[src/rtl/dmem_pkg.sv]
// rtl/dmem_pkg.sv - shared size encodings, FSM states and alignment check
// Contents:
//   SZ_BYTE/SZ_HALF/SZ_WORD/SZ_ILL  access size encodings
//   state_t                         arbiter sequencer states
//   misaligned(addr_lo, size)       1 when the access cannot be serviced
package dmem_pkg;

  localparam logic [1:0] SZ_BYTE = 2'b00;
  localparam logic [1:0] SZ_HALF = 2'b01;
  localparam logic [1:0] SZ_WORD = 2'b10;
  localparam logic [1:0] SZ_ILL  = 2'b11;

  typedef enum logic [1:0] {
    S_IDLE  = 2'd0,
    S_READ  = 2'd1,
    S_WRITE = 2'd2,
    S_RESP  = 2'd3
  } state_t;

  // Only the two low address bits matter for natural alignment.
  function automatic logic misaligned(input logic [1:0] addr_lo, input logic [1:0] size);
    logic bad;
    case (size)
      SZ_BYTE: bad = 1'b0;
      SZ_HALF: bad = addr_lo[0];
      SZ_WORD: bad = |addr_lo;
      default: bad = 1'b1;
    endcase
    return bad;
  endfunction

endpackage

[src/rtl/dmem_arbiter_if.sv]
// rtl/dmem_arbiter_if.sv - requester-side request/response bundle
// Signals:
//   req, we, addr, wdata, size     request fields, driven by the requester
//   gnt                            one-cycle accept pulse
//   rsp_valid, rsp_rdata, rsp_err  one-cycle completion with load data / error
// Modports: master = requester, slave = arbiter.
interface dmem_arbiter_if #(
  parameter int ADDR_W = 32,
  parameter int DATA_W = 32
);
  logic              req;
  logic              we;
  logic [ADDR_W-1:0] addr;
  logic [DATA_W-1:0] wdata;
  logic [1:0]        size;
  logic              gnt;
  logic              rsp_valid;
  logic [DATA_W-1:0] rsp_rdata;
  logic              rsp_err;

  modport master (
    output req, we, addr, wdata, size,
    input  gnt, rsp_valid, rsp_rdata, rsp_err
  );

  modport slave (
    input  req, we, addr, wdata, size,
    output gnt, rsp_valid, rsp_rdata, rsp_err
  );
endinterface

[src/rtl/dmem_lane_unit.sv]
// rtl/dmem_lane_unit.sv - byte-lane extraction for loads and lane merge for stores
// Ports:
//   i_addr_lo     byte offset within the word
//   i_size        access size encoding
//   i_rd_word     word currently read from memory (load source)
//   i_old_word    previously captured word (store merge base)
//   i_wdata       right-aligned store data
//   o_load_data   selected lane(s), zero-extended
//   o_store_word  old word with the addressed lane(s) replaced
module dmem_lane_unit
  import dmem_pkg::*;
(
  input  logic [1:0]  i_addr_lo,
  input  logic [1:0]  i_size,
  input  logic [31:0] i_rd_word,
  input  logic [31:0] i_old_word,
  input  logic [31:0] i_wdata,
  output logic [31:0] o_load_data,
  output logic [31:0] o_store_word
);

  logic [4:0] w_bit_base;

  assign w_bit_base = {i_addr_lo, 3'b000};

  always_comb begin
    o_load_data = '0;
    case (i_size)
      SZ_BYTE: o_load_data = {24'h0, i_rd_word[w_bit_base +: 8]};
      SZ_HALF: o_load_data = {16'h0, (i_addr_lo[1] ? i_rd_word[31:16] : i_rd_word[15:0])};
      SZ_WORD: o_load_data = i_rd_word;
      default: o_load_data = '0;
    endcase
  end

  always_comb begin
    o_store_word = i_old_word;
    case (i_size)
      SZ_BYTE: o_store_word[w_bit_base +: 8] = i_wdata[7:0];
      SZ_HALF: begin
        if (i_addr_lo[1]) o_store_word[31:16] = i_wdata[15:0];
        else              o_store_word[15:0]  = i_wdata[15:0];
      end
      SZ_WORD: o_store_word = i_wdata;
      default: o_store_word = i_old_word;
    endcase
  end

endmodule

[src/rtl/dmem_arbiter.sv]
// rtl/dmem_arbiter.sv - round-robin two-requester sequencer for a word-wide data memory
// Ports:
//   i_clk, i_rst            clock; synchronous active-high reset
//   req0, req1              requester bundles (slave side)
//   o_mem_address           word-aligned memory address
//   o_mem_write_data        word to write
//   o_mem_write_enable      write strobe (memory writes on the clock edge)
//   o_mem_read_enable       read strobe
//   i_mem_read_data         combinational read word from o_mem_address
module dmem_arbiter
  import dmem_pkg::*;
#(
  parameter int ADDR_W = 32,
  parameter int DATA_W = 32
) (
  input  logic              i_clk,
  input  logic              i_rst,
  dmem_arbiter_if.slave     req0,
  dmem_arbiter_if.slave     req1,
  output logic [ADDR_W-1:0] o_mem_address,
  output logic [DATA_W-1:0] o_mem_write_data,
  output logic              o_mem_write_enable,
  output logic              o_mem_read_enable,
  input  logic [DATA_W-1:0] i_mem_read_data
);

  state_t            r_state;
  state_t            w_next_state;
  logic              r_last_grant;
  logic              r_owner;
  logic              r_we;
  logic [ADDR_W-1:0] r_addr;
  logic [1:0]        r_size;
  logic [DATA_W-1:0] r_wdata;
  logic [DATA_W-1:0] r_old;
  logic [DATA_W-1:0] r_rdata;
  logic              r_err;

  logic              w_gnt0;
  logic              w_gnt1;
  logic              w_rsp0;
  logic              w_rsp1;
  logic              w_sel_we;
  logic [ADDR_W-1:0] w_sel_addr;
  logic [1:0]        w_sel_size;
  logic [DATA_W-1:0] w_sel_wdata;
  logic              w_sel_err;
  logic [DATA_W-1:0] w_load_data;
  logic [DATA_W-1:0] w_store_word;

  // Fields of whichever requester wins this cycle; w_gnt1 doubles as the owner id.
  always_comb begin
    w_sel_we    = req0.we;
    w_sel_addr  = req0.addr;
    w_sel_size  = req0.size;
    w_sel_wdata = req0.wdata;
    if (w_gnt1) begin
      w_sel_we    = req1.we;
      w_sel_addr  = req1.addr;
      w_sel_size  = req1.size;
      w_sel_wdata = req1.wdata;
    end
  end

  assign w_sel_err = misaligned(w_sel_addr[1:0], w_sel_size);

  always_ff @(posedge i_clk) begin
    if (i_rst) r_state <= S_IDLE;
    else       r_state <= w_next_state;
  end

  always_comb begin
    w_next_state       = r_state;
    w_gnt0             = 1'b0;
    w_gnt1             = 1'b0;
    w_rsp0             = 1'b0;
    w_rsp1             = 1'b0;
    o_mem_read_enable  = 1'b0;
    o_mem_write_enable = 1'b0;
    case (r_state)
      S_IDLE: begin
        // On a tie, r_last_grant==1 means requester 0 is due.
        if (req0.req && (!req1.req || r_last_grant)) w_gnt0 = 1'b1;
        else if (req1.req)                          w_gnt1 = 1'b1;
        if (w_gnt0 || w_gnt1) begin
          if (w_sel_err)                w_next_state = S_RESP;
          else if (!w_sel_we)           w_next_state = S_READ;
          else if (w_sel_size == SZ_WORD) w_next_state = S_WRITE;
          else                          w_next_state = S_READ;
        end
      end
      S_READ: begin
        o_mem_read_enable = 1'b1;
        w_next_state      = r_we ? S_WRITE : S_RESP;
      end
      S_WRITE: begin
        o_mem_write_enable = 1'b1;
        w_next_state       = S_RESP;
      end
      S_RESP: begin
        w_rsp0       = ~r_owner;
        w_rsp1       = r_owner;
        w_next_state = S_IDLE;
      end
      default: w_next_state = S_IDLE;
    endcase
    // Reset abandons whatever is in flight, including a write due this cycle.
    if (i_rst) begin
      w_gnt0             = 1'b0;
      w_gnt1             = 1'b0;
      w_rsp0             = 1'b0;
      w_rsp1             = 1'b0;
      o_mem_read_enable  = 1'b0;
      o_mem_write_enable = 1'b0;
    end
  end

  always_ff @(posedge i_clk) begin
    if (i_rst) begin
      r_last_grant <= 1'b1;
      r_owner      <= 1'b0;
      r_we         <= 1'b0;
      r_addr       <= '0;
      r_size       <= SZ_BYTE;
      r_wdata      <= '0;
      r_old        <= '0;
      r_rdata      <= '0;
      r_err        <= 1'b0;
    end else begin
      if (w_gnt0 || w_gnt1) begin
        r_last_grant <= w_gnt1;
        r_owner      <= w_gnt1;
        r_we         <= w_sel_we;
        r_addr       <= w_sel_addr;
        r_size       <= w_sel_size;
        r_wdata      <= w_sel_wdata;
        r_err        <= w_sel_err;
        r_rdata      <= '0;
      end
      if (r_state == S_READ) begin
        r_old <= i_mem_read_data;
        if (!r_we) r_rdata <= w_load_data;
      end
    end
  end

  dmem_lane_unit u_lane (
    .i_addr_lo    (r_addr[1:0]),
    .i_size       (r_size),
    .i_rd_word    (i_mem_read_data),
    .i_old_word   (r_old),
    .i_wdata      (r_wdata),
    .o_load_data  (w_load_data),
    .o_store_word (w_store_word)
  );

  assign o_mem_address    = i_rst ? '0 : {r_addr[ADDR_W-1:2], 2'b00};
  assign o_mem_write_data = o_mem_write_enable ? w_store_word : '0;

  assign req0.gnt       = w_gnt0;
  assign req1.gnt       = w_gnt1;
  assign req0.rsp_valid = w_rsp0;
  assign req1.rsp_valid = w_rsp1;
  assign req0.rsp_rdata = i_rst ? '0 : r_rdata;
  assign req1.rsp_rdata = i_rst ? '0 : r_rdata;
  assign req0.rsp_err   = i_rst ? 1'b0 : r_err;
  assign req1.rsp_err   = i_rst ? 1'b0 : r_err;

endmodule

[src/flat_wrapper.sv]
// flat-port wrapper written by rule: the top's interface ports become plain ports
module dmem_arbiter_flat import dmem_pkg::*;
#(
  parameter int ADDR_W = 32,
  parameter int DATA_W = 32
)
  (i_clk, i_rst, o_mem_address, o_mem_write_data, o_mem_write_enable, o_mem_read_enable, i_mem_read_data, req0_req, req0_we, req0_addr, req0_wdata, req0_size, req0_gnt, req0_rsp_valid, req0_rsp_rdata, req0_rsp_err, req1_req, req1_we, req1_addr, req1_wdata, req1_size, req1_gnt, req1_rsp_valid, req1_rsp_rdata, req1_rsp_err);
  dmem_arbiter_if #(.ADDR_W(ADDR_W), .DATA_W(DATA_W)) req0_i ();
  dmem_arbiter_if #(.ADDR_W(ADDR_W), .DATA_W(DATA_W)) req1_i ();
  input  logic i_clk;
  input  logic i_rst;
  output logic [ADDR_W-1:0] o_mem_address;
  output logic [DATA_W-1:0] o_mem_write_data;
  output logic o_mem_write_enable;
  output logic o_mem_read_enable;
  input  logic [DATA_W-1:0] i_mem_read_data;
  input wire logic [$bits(req0_i.req)-1:0] req0_req;
  input wire logic [$bits(req0_i.we)-1:0] req0_we;
  input wire logic [$bits(req0_i.addr)-1:0] req0_addr;
  input wire logic [$bits(req0_i.wdata)-1:0] req0_wdata;
  input wire logic [$bits(req0_i.size)-1:0] req0_size;
  output wire logic [$bits(req0_i.gnt)-1:0] req0_gnt;
  output wire logic [$bits(req0_i.rsp_valid)-1:0] req0_rsp_valid;
  output wire logic [$bits(req0_i.rsp_rdata)-1:0] req0_rsp_rdata;
  output wire logic [$bits(req0_i.rsp_err)-1:0] req0_rsp_err;
  input wire logic [$bits(req1_i.req)-1:0] req1_req;
  input wire logic [$bits(req1_i.we)-1:0] req1_we;
  input wire logic [$bits(req1_i.addr)-1:0] req1_addr;
  input wire logic [$bits(req1_i.wdata)-1:0] req1_wdata;
  input wire logic [$bits(req1_i.size)-1:0] req1_size;
  output wire logic [$bits(req1_i.gnt)-1:0] req1_gnt;
  output wire logic [$bits(req1_i.rsp_valid)-1:0] req1_rsp_valid;
  output wire logic [$bits(req1_i.rsp_rdata)-1:0] req1_rsp_rdata;
  output wire logic [$bits(req1_i.rsp_err)-1:0] req1_rsp_err;
  assign req0_i.req = req0_req;
  assign req0_i.we = req0_we;
  assign req0_i.addr = req0_addr;
  assign req0_i.wdata = req0_wdata;
  assign req0_i.size = req0_size;
  assign req0_gnt = req0_i.gnt;
  assign req0_rsp_valid = req0_i.rsp_valid;
  assign req0_rsp_rdata = req0_i.rsp_rdata;
  assign req0_rsp_err = req0_i.rsp_err;
  assign req1_i.req = req1_req;
  assign req1_i.we = req1_we;
  assign req1_i.addr = req1_addr;
  assign req1_i.wdata = req1_wdata;
  assign req1_i.size = req1_size;
  assign req1_gnt = req1_i.gnt;
  assign req1_rsp_valid = req1_i.rsp_valid;
  assign req1_rsp_rdata = req1_i.rsp_rdata;
  assign req1_rsp_err = req1_i.rsp_err;
  dmem_arbiter #(.ADDR_W(ADDR_W), .DATA_W(DATA_W)) u_core (.i_clk(i_clk), .i_rst(i_rst), .req0(req0_i), .req1(req1_i), .o_mem_address(o_mem_address), .o_mem_write_data(o_mem_write_data), .o_mem_write_enable(o_mem_write_enable), .o_mem_read_enable(o_mem_read_enable), .i_mem_read_data(i_mem_read_data));
endmodule
[config.mk]
export PLATFORM = asap7
export DESIGN_NAME = dmem_arbiter_flat
export DESIGN_NICKNAME = d
export VERILOG_FILES = /design/src/rtl/dmem_pkg.sv /design/src/rtl/dmem_arbiter_if.sv /design/src/rtl/dmem_lane_unit.sv /design/src/rtl/dmem_arbiter.sv /design/src/flat_wrapper.sv
export SDC_FILE = /design/constraint.sdc
export NUM_CORES = 1
export LEC_CHECK = 0
export BUFFER_PORTS_ARGS = -buffer_cell BUFx2_ASAP7_75t_R
export CORE_MARGIN = 1
export CORE_UTILIZATION = 35
export CORNER = TC
export DETAILED_ROUTE_END_ITERATION = 8
export GPL_TIMING_DRIVEN = 1
export PLACE_DENSITY = 0.7
export SETUP_SLACK_MARGIN = 2.0
export SLEW_MARGIN = 20
export SYNTH_ARGS = -nofsm -noshare
export SYNTH_HDL_FRONTEND = slang
export SYNTH_SLANG_ARGS = --single-unit
[constraint.sdc]
# times in ps, capacitances in fF
create_clock -name i_clk -period 370 [get_ports i_clk]
set_clock_uncertainty 20 [all_clocks]
set_input_delay 111 -clock i_clk [delete_from_list [all_inputs] [get_ports i_clk]]
set_output_delay 111 -clock i_clk [all_outputs]
set_load 2 [all_outputs]
==> out/qor.txt, run 1 <==
number of max-cap violations: 0
worst path bufs/invs: 3
Combinational Power Share: 25.0%
WP data required: 239 ps
Die W: 19.5 µm
first-pass GRT wire length: 4.70 mm
Die Ht: 19.5 µm
Antenna diodes: 0
DPL Wire Length: 2.46 mm
relative slew slack: 62.9%
worst-path cell chain: BUFx3 > NAND2x2 > AO21x1 > NAND2x2 > BUFx12f > NAND2x2 > OA211x2 > BUFx6f
critical path's most frequent cell: NAND2x2
Worst path slowest cell: DFFHQNx1
global-route usage over all layers: 9.84%
remaining global-route overflow: 0
syn avg cell area: 0.131 µm²
clock network fraction of total power: 38.7%
NetSw: 408 µW
DRC viols: 0
CP max FO: 6
yosys warns: 1
Setup Total Neg Slack: -2594 ps
Starting Density: 35.6%
WP data arrival: 323 ps
final instance area: 143 µm²
Max clock buf depth: 2
post-synthesis register bit count: 136
dpl cells: 1200
Seq/Total Area, Yosys: 37.0%
Clock Latency Late Sink: 83 ps
fin cells: 1249
M4 wire len: 418 µm
H-tree Lvls: 4
Yosys cell types: 34
max-slew violation count: 0
via count: 9294
Via density: 7.44
M3 WL: 1.39 mm
Pwr Total: 1.48 mW
Cell Area, Placed: 131 µm²
Post-Syn Instances: 816
worst slew pin tran: 119 ps
power per cell area: 10400 mW/mm²
antenna-violating nets left: 0
IO Count: 306
Cell Area, Synth: 107 µm²
register share of total power: 36.3%
FF-to-FF Start: u_core.r_state[0]
CTS tree: built
port bufs: 303
Final WS setup: -83.5 ps
fin crit period: 454 ps
Sw Share: 27.6%
CP Capture Type: output port
largest net degree at the start of global routing: 60
Setup Crit Path Kind: flop to output port
Leak: 143 nW
clock-pin slew on the worst setup and hold paths: 16 ps
HP Start: i_mem_read_data[31]
outcome: finished with violations
gpl congestion: 0.593
Detailed Routing Iterations Pass 1: 6
Final setup viols: 37
Largest delay share family, worst path: buffers and inverters
maximum VDD drop: 3910 µV
violated checks: negative setup slack
clock sinks: 136
Initial DRC Count: 346
Hold WC Path Type: primary input to flop
Max Clk Rate: 2.20 GHz
drt total wl: 3.19 mm
Rows: 64
total of fill cells in the finished design: 1473
Pint: 1.07 mW
crit path from: u_core.r_size[1]
area grow syn2layout: 33.3%
CP max stage delay: 58 ps
unrepaired setup endpoints after global routing: yes
Tcrit/Tclk final: 123%
Root Driver: BUFx4
M2 WL: 1.21 mm
Die ar.: 380 µm²
ratio of cells with drive above 1 in the final layout: 59.9%
wire per inst: 2.56 µm
fin nets: 1278
final hold violations: 0
TritonCTS buffer count: 17
CP startpoint kind: flop
worst slack at placement: -10.9 ps
number of global-route vias before repair: 8454
area of the core: 301 µm²
-- kinds of logic (layout without fill, tap and decap cells) --
| logic type | after synthesis | in the layout | share of synthesized area (%) |
|---|---|---|---|
| AO/OA/AOI/OAI | 287 | 287 | 32.5 |
| flip-flops | 136 | 136 | 37.0 |
| other | 1 | 2 | 0.0408 |
| AND/OR/NAND/NOR | 259 | 259 | 21.6 |
| buffers and inverters | 133 | 437 | 8.89 |
-- per-layer routing --
layer	track usage, %	part of all wire, %	up-vias
M3	17.9	44	783
M6	0	0	0
M2	22.6	38	4811
M1	-	-	3523
M4	4.72	13	173
M5	3.26	5.2	4
M7	0	0	-
-- sequential cells by signal, summed over array words and instances (netlist names), 2 cells and up --
name / flops
u_core.r_rdata: 32
u_core.r_old: 32
u_core.r_state: 2
u_core.r_size: 2
u_core.r_addr: 32
u_core.r_wdata: 32
-- power by group through the flow --
stage / Combinational [mW] / Clock [mW] / Sequential [mW]
final: 0.371 / 0.573 / 0.538
after global routing: 0.387 / 0.590 / 0.539
after CTS: 0.356 / 0.577 / 0.538
after detailed placement: 0.343 / 0 / 0.551
after global placement: 0.341 / 0 / 0.552
after floorplan: 0.259 / 0 / 0.543
-- cell usage in the layout (no fill, tap or decap), types with 19 or more instances in the layout --
master    netlist  routed
AO21x1         56      55
BUFx2          91     272
BUFx3          12      69
BUFx6f          4      32
DFFHQNx1      136     135
INVx1          22      19
NAND2x1        78      74
NOR2x1         91      81
OA211x2       107     107
OA222x2        21      21
OA22x2         27      27
OR2x2          34      34
-- synth_stat cells --
cell	n	area share, %
AND2x2	11	0.90
AND3x1	13	1.1
AND4x1	2	0.19
AO21x1	56	4.6
AO221x1	1	0.14
AO222x2	8	1.3
AO22x1	14	1.7
AO22x2	10	1.4
AO32x1	17	1.8
AOI211x1	2	0.33
AOI21x1	5	0.54
AOI22x1	1	0.14
BUFx2	91	6.2
BUFx3	12	0.98
BUFx4f	1	0.11
BUFx6f	4	0.54
DFFHQNx1	136	37
INVx1	22	0.90
INVx2	2	0.11
INVx3	1	0.068
NAND2x1	78	6.4
NAND2x2	5	0.68
NAND3x1	1	0.15
NOR2x1	91	7.4
NOR2x2	1	0.14
OA211x2	107	12
OA21x2	12	1.1
OA222x2	21	3.4
OA22x2	27	3.7
OAI21x1	6	0.65
OR2x2	34	2.8
OR3x1	19	1.6
OR4x1	4	0.38
TIELOx1	1	0.041
-- layout make-up --
| type | instances | area, µm² | share of cell area [%] |
|---|---|---|---|
| clock buffers | 26 | 6.39 | 4.47 |
| clock inverters | 6 | 0.802 | 0.561 |
| inverters | 25 | 1.25 | 0.877 |
| multi-input cells | 546 | 58.8 | 41.2 |
| flip-flops and latches | 136 | 39.7 | 27.8 |
| well taps | 128 | 3.73 | 2.61 |
| tie cells | 2 | 0.0875 | 0.0612 |
| repair buffers | 379 | 32.0 | 22.4 |
| repair inverters | 1 | 0.0875 | 0.0612 |
-- worst reg2reg max path, stage by stage, from the launching register on --
cell	delay, ps
DFFHQNx1	57
BUFx3	25
BUFx6f	18
NAND2x2	17
NOR2x2	15
BUFx3	23
BUFx3	27
AND3x1	26
AO221x1	39
OR3x1	31
OA211x2	31
-- path summary, 6_finish.rpt --
kind	end	slack, ps	cells past startpoint
hold reg to reg	u_core.r_addr[13]	52	2
hold / removal	u_core.r_rdata[31]	34	2
setup reg to reg	u_core.r_state[0]	38	10
setup / recovery	o_mem_write_data[6]	-84	8
-- metrics by stage --
step           utilization [%]  hold slack (ps)
6_report                  47.4             34.1
5_1_grt                   47.4             29.2
4_1_cts                   46.6             31.5
3_5_place_dp              43.5             51.9
3_3_place_gp              43.5             51.0
2_1_floorplan                -             48.9
-- timing repair --
item	in CTS	in global routing
setup endpoints to repair	94	115
setup buffers	7	6
pin swaps	22	15
gates cloned	1	4
hold buffers	0	0
gates resized for setup	52	36
Note: power is estimated with default switching activity, not from simulation.
==> inputs of run 2 (changes only) <==
- GPL_ROUTABILITY_DRIVEN: default -> 0
- PLACE_DENSITY: 0.7 -> 0.66
==> run 2 against run 1 <==
The flow still finishes with violations (negative setup slack). Clock power is 4.4% lower. Sequential share of layout area rose by 0.088 points. Utilization decreased by 0.15 points. Routed wire length down 0.78%. Worst setup slack lost 3.0 ps. Combinational power about the same. Critical path depth fell by 2. Via count up 1.0%. Maximum frequency down 0.66%. Final area fell by 0.32%. Die area is the same.
==> out/qor.txt, run 2 (synthesized netlist as in run 1, its figures left out) <==
worst slew pin tran: 113 ps
DPL Wire Length: 2.44 mm
final instance area: 142 µm²
TritonCTS buffer count: 17
Rows: 64
dpl cells: 1199
area grow syn2layout: 32.9%
number of max-cap violations: 0
maximum VDD drop: 3650 µV
antenna-violating nets left: 0
FF-to-FF setup slack: 42 ps
largest net degree at the start of global routing: 60
CP startpoint kind: flop
Starting Density: 35.6%
M3 WL: 1.38 mm
Hold Path Depth: 2
Detailed Routing Iterations Pass 1: 4
Hold WC Path Type: primary input to flop
crit path to: o_mem_write_data[11]
unrepaired setup endpoints after global routing: yes
Leak: 142 nW
drt total wl: 3.17 mm
number of global-route vias before repair: 8592
remaining global-route overflow: 0
CTS tree: built
via count: 9389
relative slew slack: 64.8%
M3 Usage GRT: 17.4%
R2R cell count: 10
first-pass GRT wire length: 4.67 mm
Cell Area, Placed: 131 µm²
H-tree Lvls: 4
wire per inst: 2.53 µm
Max Clk Rate: 2.19 GHz
Clock Latency Late Sink: 84 ps
commonest non-fill, non-tap cell in the layout: BUFx2
ratio of cells with drive above 1 in the final layout: 59.7%
Final setup viols: 35
gr busiest metal: M2
Setup Crit Path Kind: flop to output port
final core occ: 47.3%
final hold violations: 0
M2 WL: 1.24 mm
Die Ht: 19.5 µm
reg2reg end: u_core.r_err
global-route usage over all layers: 9.77%
crit path from: u_core.r_size[1]
# hold bufs at CTS: 0
FF-to-FF Start: u_core.r_state[1]
commonest non-fill, non-tap cells in the layout: BUFx2, DFFHQNx1, OA211x2, BUFx3, NOR2x1
outcome: finished with violations
fin cells: 1254
power per cell area: 10200 mW/mm²
area of the core: 301 µm²
WP data required: 239 ps
Via density: 7.49
Initial DRC Count: 336
M2 usage: 22.5%
Final WS setup: -86.6 ps
WP data arrival: 326 ps
Die W: 19.5 µm
Tcrit/Tclk final: 123%
fin crit period: 457 ps
clock sinks: 136
Antenna diodes: 0
total of fill cells in the finished design: 1591
CP Capture Type: output port
clock-pin slew on the worst setup and hold paths: 15 ps
routing usage on M4: 4.51%
violated checks: negative setup slack
Root Driver: BUFx4
port bufs: 303
Die ar.: 380 µm²
CP max FO: 8
Setup Total Neg Slack: -2584 ps
M4 wire len: 384 µm
max-slew violation count: 0
DRC viols: 0
IO Count: 306
Max clock buf depth: 2
fin nets: 1283
run 2: cell types whose count changed in the layout (fill, tap and decap cells not counted), moves of 2 or more:
cell | before | now
BUFx3 | 69 | 84
BUFx6f | 32 | 21
NAND2x1 | 74 | 78
BUFx10 | 17 | 19
BUFx12f | 4 | 6
NAND2x2 | 9 | 7
NOR2x1 | 81 | 83
NOR2x2 | 11 | 9
run 2: layer usage:
metal | up-vias | share of wire (%)
M1 | 3535 | -
M2 | 4970 | 39
M3 | 727 | 43
M4 | 157 | 12
M5 | 0 | 5.2
M6 | 0 | 0
M7 | - | 0
run 2: power by group:
part	switching (mW)	internal, mW
registers	0.0344	0.504
clock network	0.195	0.353
logic	0.178	0.190
run 2: worst min path at each step:
stage	to	slack (ps)	start
finish	u_core.r_rdata[17]	32	i_mem_read_data[17]
global route	u_core.r_rdata[23]	27	i_mem_read_data[23]
CTS	u_core.r_rdata[23]	29	i_mem_read_data[23]
detailed placement	u_core.r_addr[18]	52	u_core.r_addr[18]
global placement	u_core.r_owner	51	u_core.r_owner
floorplan	u_core.r_owner	49	u_core.r_owner
run 2: timing repair:
item / 4_1_cts / 5_1_grt
pin swaps: 28 / 14
gates resized for setup: 53 / 21
gates cloned: 3 / 1
setup buffers: 18 / 2
setup endpoints to repair: 63 / 77
run 2: critical path: stages, from the launching register on:
cell and delay, ps:
DFFHQNx2 76, BUFx6f 28, BUFx3 20, AOI21x1 35, OA222x2 50, NOR2x1 11
BUFx3 20
run 2: per-stage QoR:
stage	hold slack, ps	power [mW]	worst slack (ps)
after detailed placement	51.6	0.893	-16.7
after global routing	27.4	1.49	-97.6
after CTS	29.0	1.45	-84.0
after global placement	50.7	0.892	-13.6
final	31.8	1.45	-86.6
after floorplan	48.9	0.802	6.77
run 2: area by class of cell:
cell class / instances / area (µm²) / share of cell area (%)
Multi-Input combinational cell: 548 / 58.8 / 41.3
Tie cell: 2 / 0.0875 / 0.0614
Clock buffer: 25 / 5.95 / 4.18
Tap cell: 128 / 3.73 / 2.62
Inverter: 25 / 1.25 / 0.880
Sequential cell: 136 / 39.7 / 27.8
Clock inverter: 7 / 0.889 / 0.624
Timing Repair Buffer: 383 / 32.1 / 22.5
==> inputs of run 3 (changes only) <==
- CTS_BUF_LIST: default -> BUFx4_ASAP7_75t_R
- PLACE_DENSITY: 0.66 -> 0.64
- clock period: 370 -> 584 ps (I/O delays scaled with it)
==> run 3 against run 2 <==
The run now ends clean. First-iteration DRC count is 25% lower. Combinational power shrank 45%. Routed wire length down 3.1%. Non-clock buffer count fell by 62. Worst hold slack better by 19 ps. Die area unchanged. Critical path depth stayed put. Flip-flop and latch count unchanged. Sequential share of layout area is 2.7 points higher. Global-route usage fell by 0.29 points. Final area shrank 9.0%. Critical path type unchanged.
==> out/qor.txt, run 3 (synthesized netlist as in run 1, its figures left out) <==
outcome: finished clean
clock sinks: 136
largest net degree at the start of global routing: 84
Pint: 485 µW
fin crit period: 562 ps
Cell Area, Placed: 127 µm²
ratio of cells with drive above 1 in the final layout: 55.8%
WP data arrival: 367 ps
final core occ: 43.0%
commonest non-fill, non-tap cells in the layout: BUFx2, DFFHQNx1, OA211x2, NOR2x1, NAND2x1
wire per inst: 2.58 µm
Die W: 19.5 µm
Max Clk Rate: 1.78 GHz
Hold Path Depth: 2
drt total wl: 3.07 mm
port bufs: 303
Die Ht: 19.5 µm
Leak: 118 nW
area of the core: 301 µm²
Hold WC Path Type: flop to flop
CP max FO: 24
remaining global-route overflow: 0
Max clock buf depth: 2
# hold bufs at CTS: 0
Initial DRC Count: 251
NetSw: 240 µW
power per cell area: 5590 mW/mm²
Antenna diodes: 0
global-route usage over all layers: 9.48%
relative slew slack: 36.8%
Setup Crit Path Kind: flop to output port
Via density: 7.51
fin nets: 1219
Combinational Power Share: 27.9%
CP Capture Type: output port
Final WS setup: 21.9 ps
Starting Density: 35.6%
DRC viols: 0
Setup Total Neg Slack: 0 ps
Tcrit/Tclk final: 96.3%
Clock Latency Late Sink: 74 ps
final instance area: 130 µm²
Root Driver: BUFx4
Pwr Total: 725 µW
max-slew violation count: 0
PostCTS Resize Cnt: 0
Die ar.: 380 µm²
worst slew pin tran: 202 ps
commonest non-fill, non-tap cell in the layout: BUFx2
number of max-cap violations: 0
DPL Wire Length: 2.36 mm
final hold violations: 0
register share of total power: 46.8%
TritonCTS buffer count: 17
H-tree Lvls: 4
first-pass GRT wire length: 4.53 mm
total of fill cells in the finished design: 1579
IO Count: 306
WP data required: 389 ps
CTS tree: built
worst slack at placement: 53.8 ps
via count: 8937
area grow syn2layout: 21.0%
number of global-route vias before repair: 8073
CP startpoint kind: flop
R2R cell count: 7
setup bufs post-CTS: 0
antenna-violating nets left: 0
Rows: 64
Final setup viols: 0
clock network fraction of total power: 25.3%
unrepaired setup endpoints after global routing: no
Detailed Routing Iterations Pass 1: 4
maximum VDD drop: 1620 µV
Sw Share: 33.1%
clock-pin slew on the worst setup and hold paths: 24 ps
==> run 3: cell count changes in the layout (fill, tap and decap cells not counted), sizes merged <==
cell / change
NAND2: -2
INV: +7
BUF: -68
CKINVDC: -1
==> run 3: per-stage QoR <==
step / std cells / hold slack, ps
after floorplan: 817 / 48.9
after global placement: 1158 / 50.6
after detailed placement: 1158 / 51.5
after CTS: 1190 / 51.3
after global routing: 1190 / 53.3
final: 1190 / 51.1
==> run 3: per-layer routing <==
layer / wire length [µm] / part of all wire [%] / global-route usage (%) / vias up
M7: 0 / 0 / 0 / -
M6: 0 / 0 / 0 / 0
M5: 154 / 5.0 / 3.19 / 0
M4: 370 / 12 / 4.88 / 161
M3: 1310 / 43 / 16.6 / 689
M2: 1240 / 40 / 22.1 / 4682
M1: - / - / - / 3405
==> run 3: area by class of cell <==
class / count / area, µm² / area share (%)
Sequential cell: 136 / 39.7 / 30.6
Clock buffer: 19 / 1.94 / 1.50
Timing Repair Buffer: 321 / 23.9 / 18.4
Tap cell: 128 / 3.73 / 2.88
Clock inverter: 13 / 1.21 / 0.933
Inverter: 25 / 1.17 / 0.899
Tie cell: 2 / 0.0875 / 0.0675
Multi-Input combinational cell: 546 / 58.0 / 44.7
==> run 3: power by group through the flow <==
stage                     clock network (mW)  registers, mW  logic [mW]
final                                  0.183          0.340       0.203
after global routing                   0.194          0.341       0.212
after CTS                              0.185          0.339       0.202
after detailed placement                   0          0.351       0.202
after global placement                     0          0.351       0.201
after floorplan                            0          0.344       0.163
==> run 3: worst paths after layout <==
| kind | from | endpoint | slack [ps] |
|---|---|---|---|
| worst min register to register | u_core.r_addr[2] | u_core.r_addr[2] | 51 |
| worst min-delay path | u_core.r_addr[2] | u_core.r_addr[2] | 51 |
| worst max register to register | u_core.r_state[1] | u_core.r_rdata[5] | 210 |
| worst max-delay path | u_core.r_size[1] | o_mem_write_data[6] | 22 |
==> run 3: worst max-delay path: stages (launching register included) <==
cell and delay [ps]:
DFFHQNx1 73, INVx2 36, NAND2x2 32, NAND2x2 64, NAND2x1 18, OA211x2 40, BUFx2 24
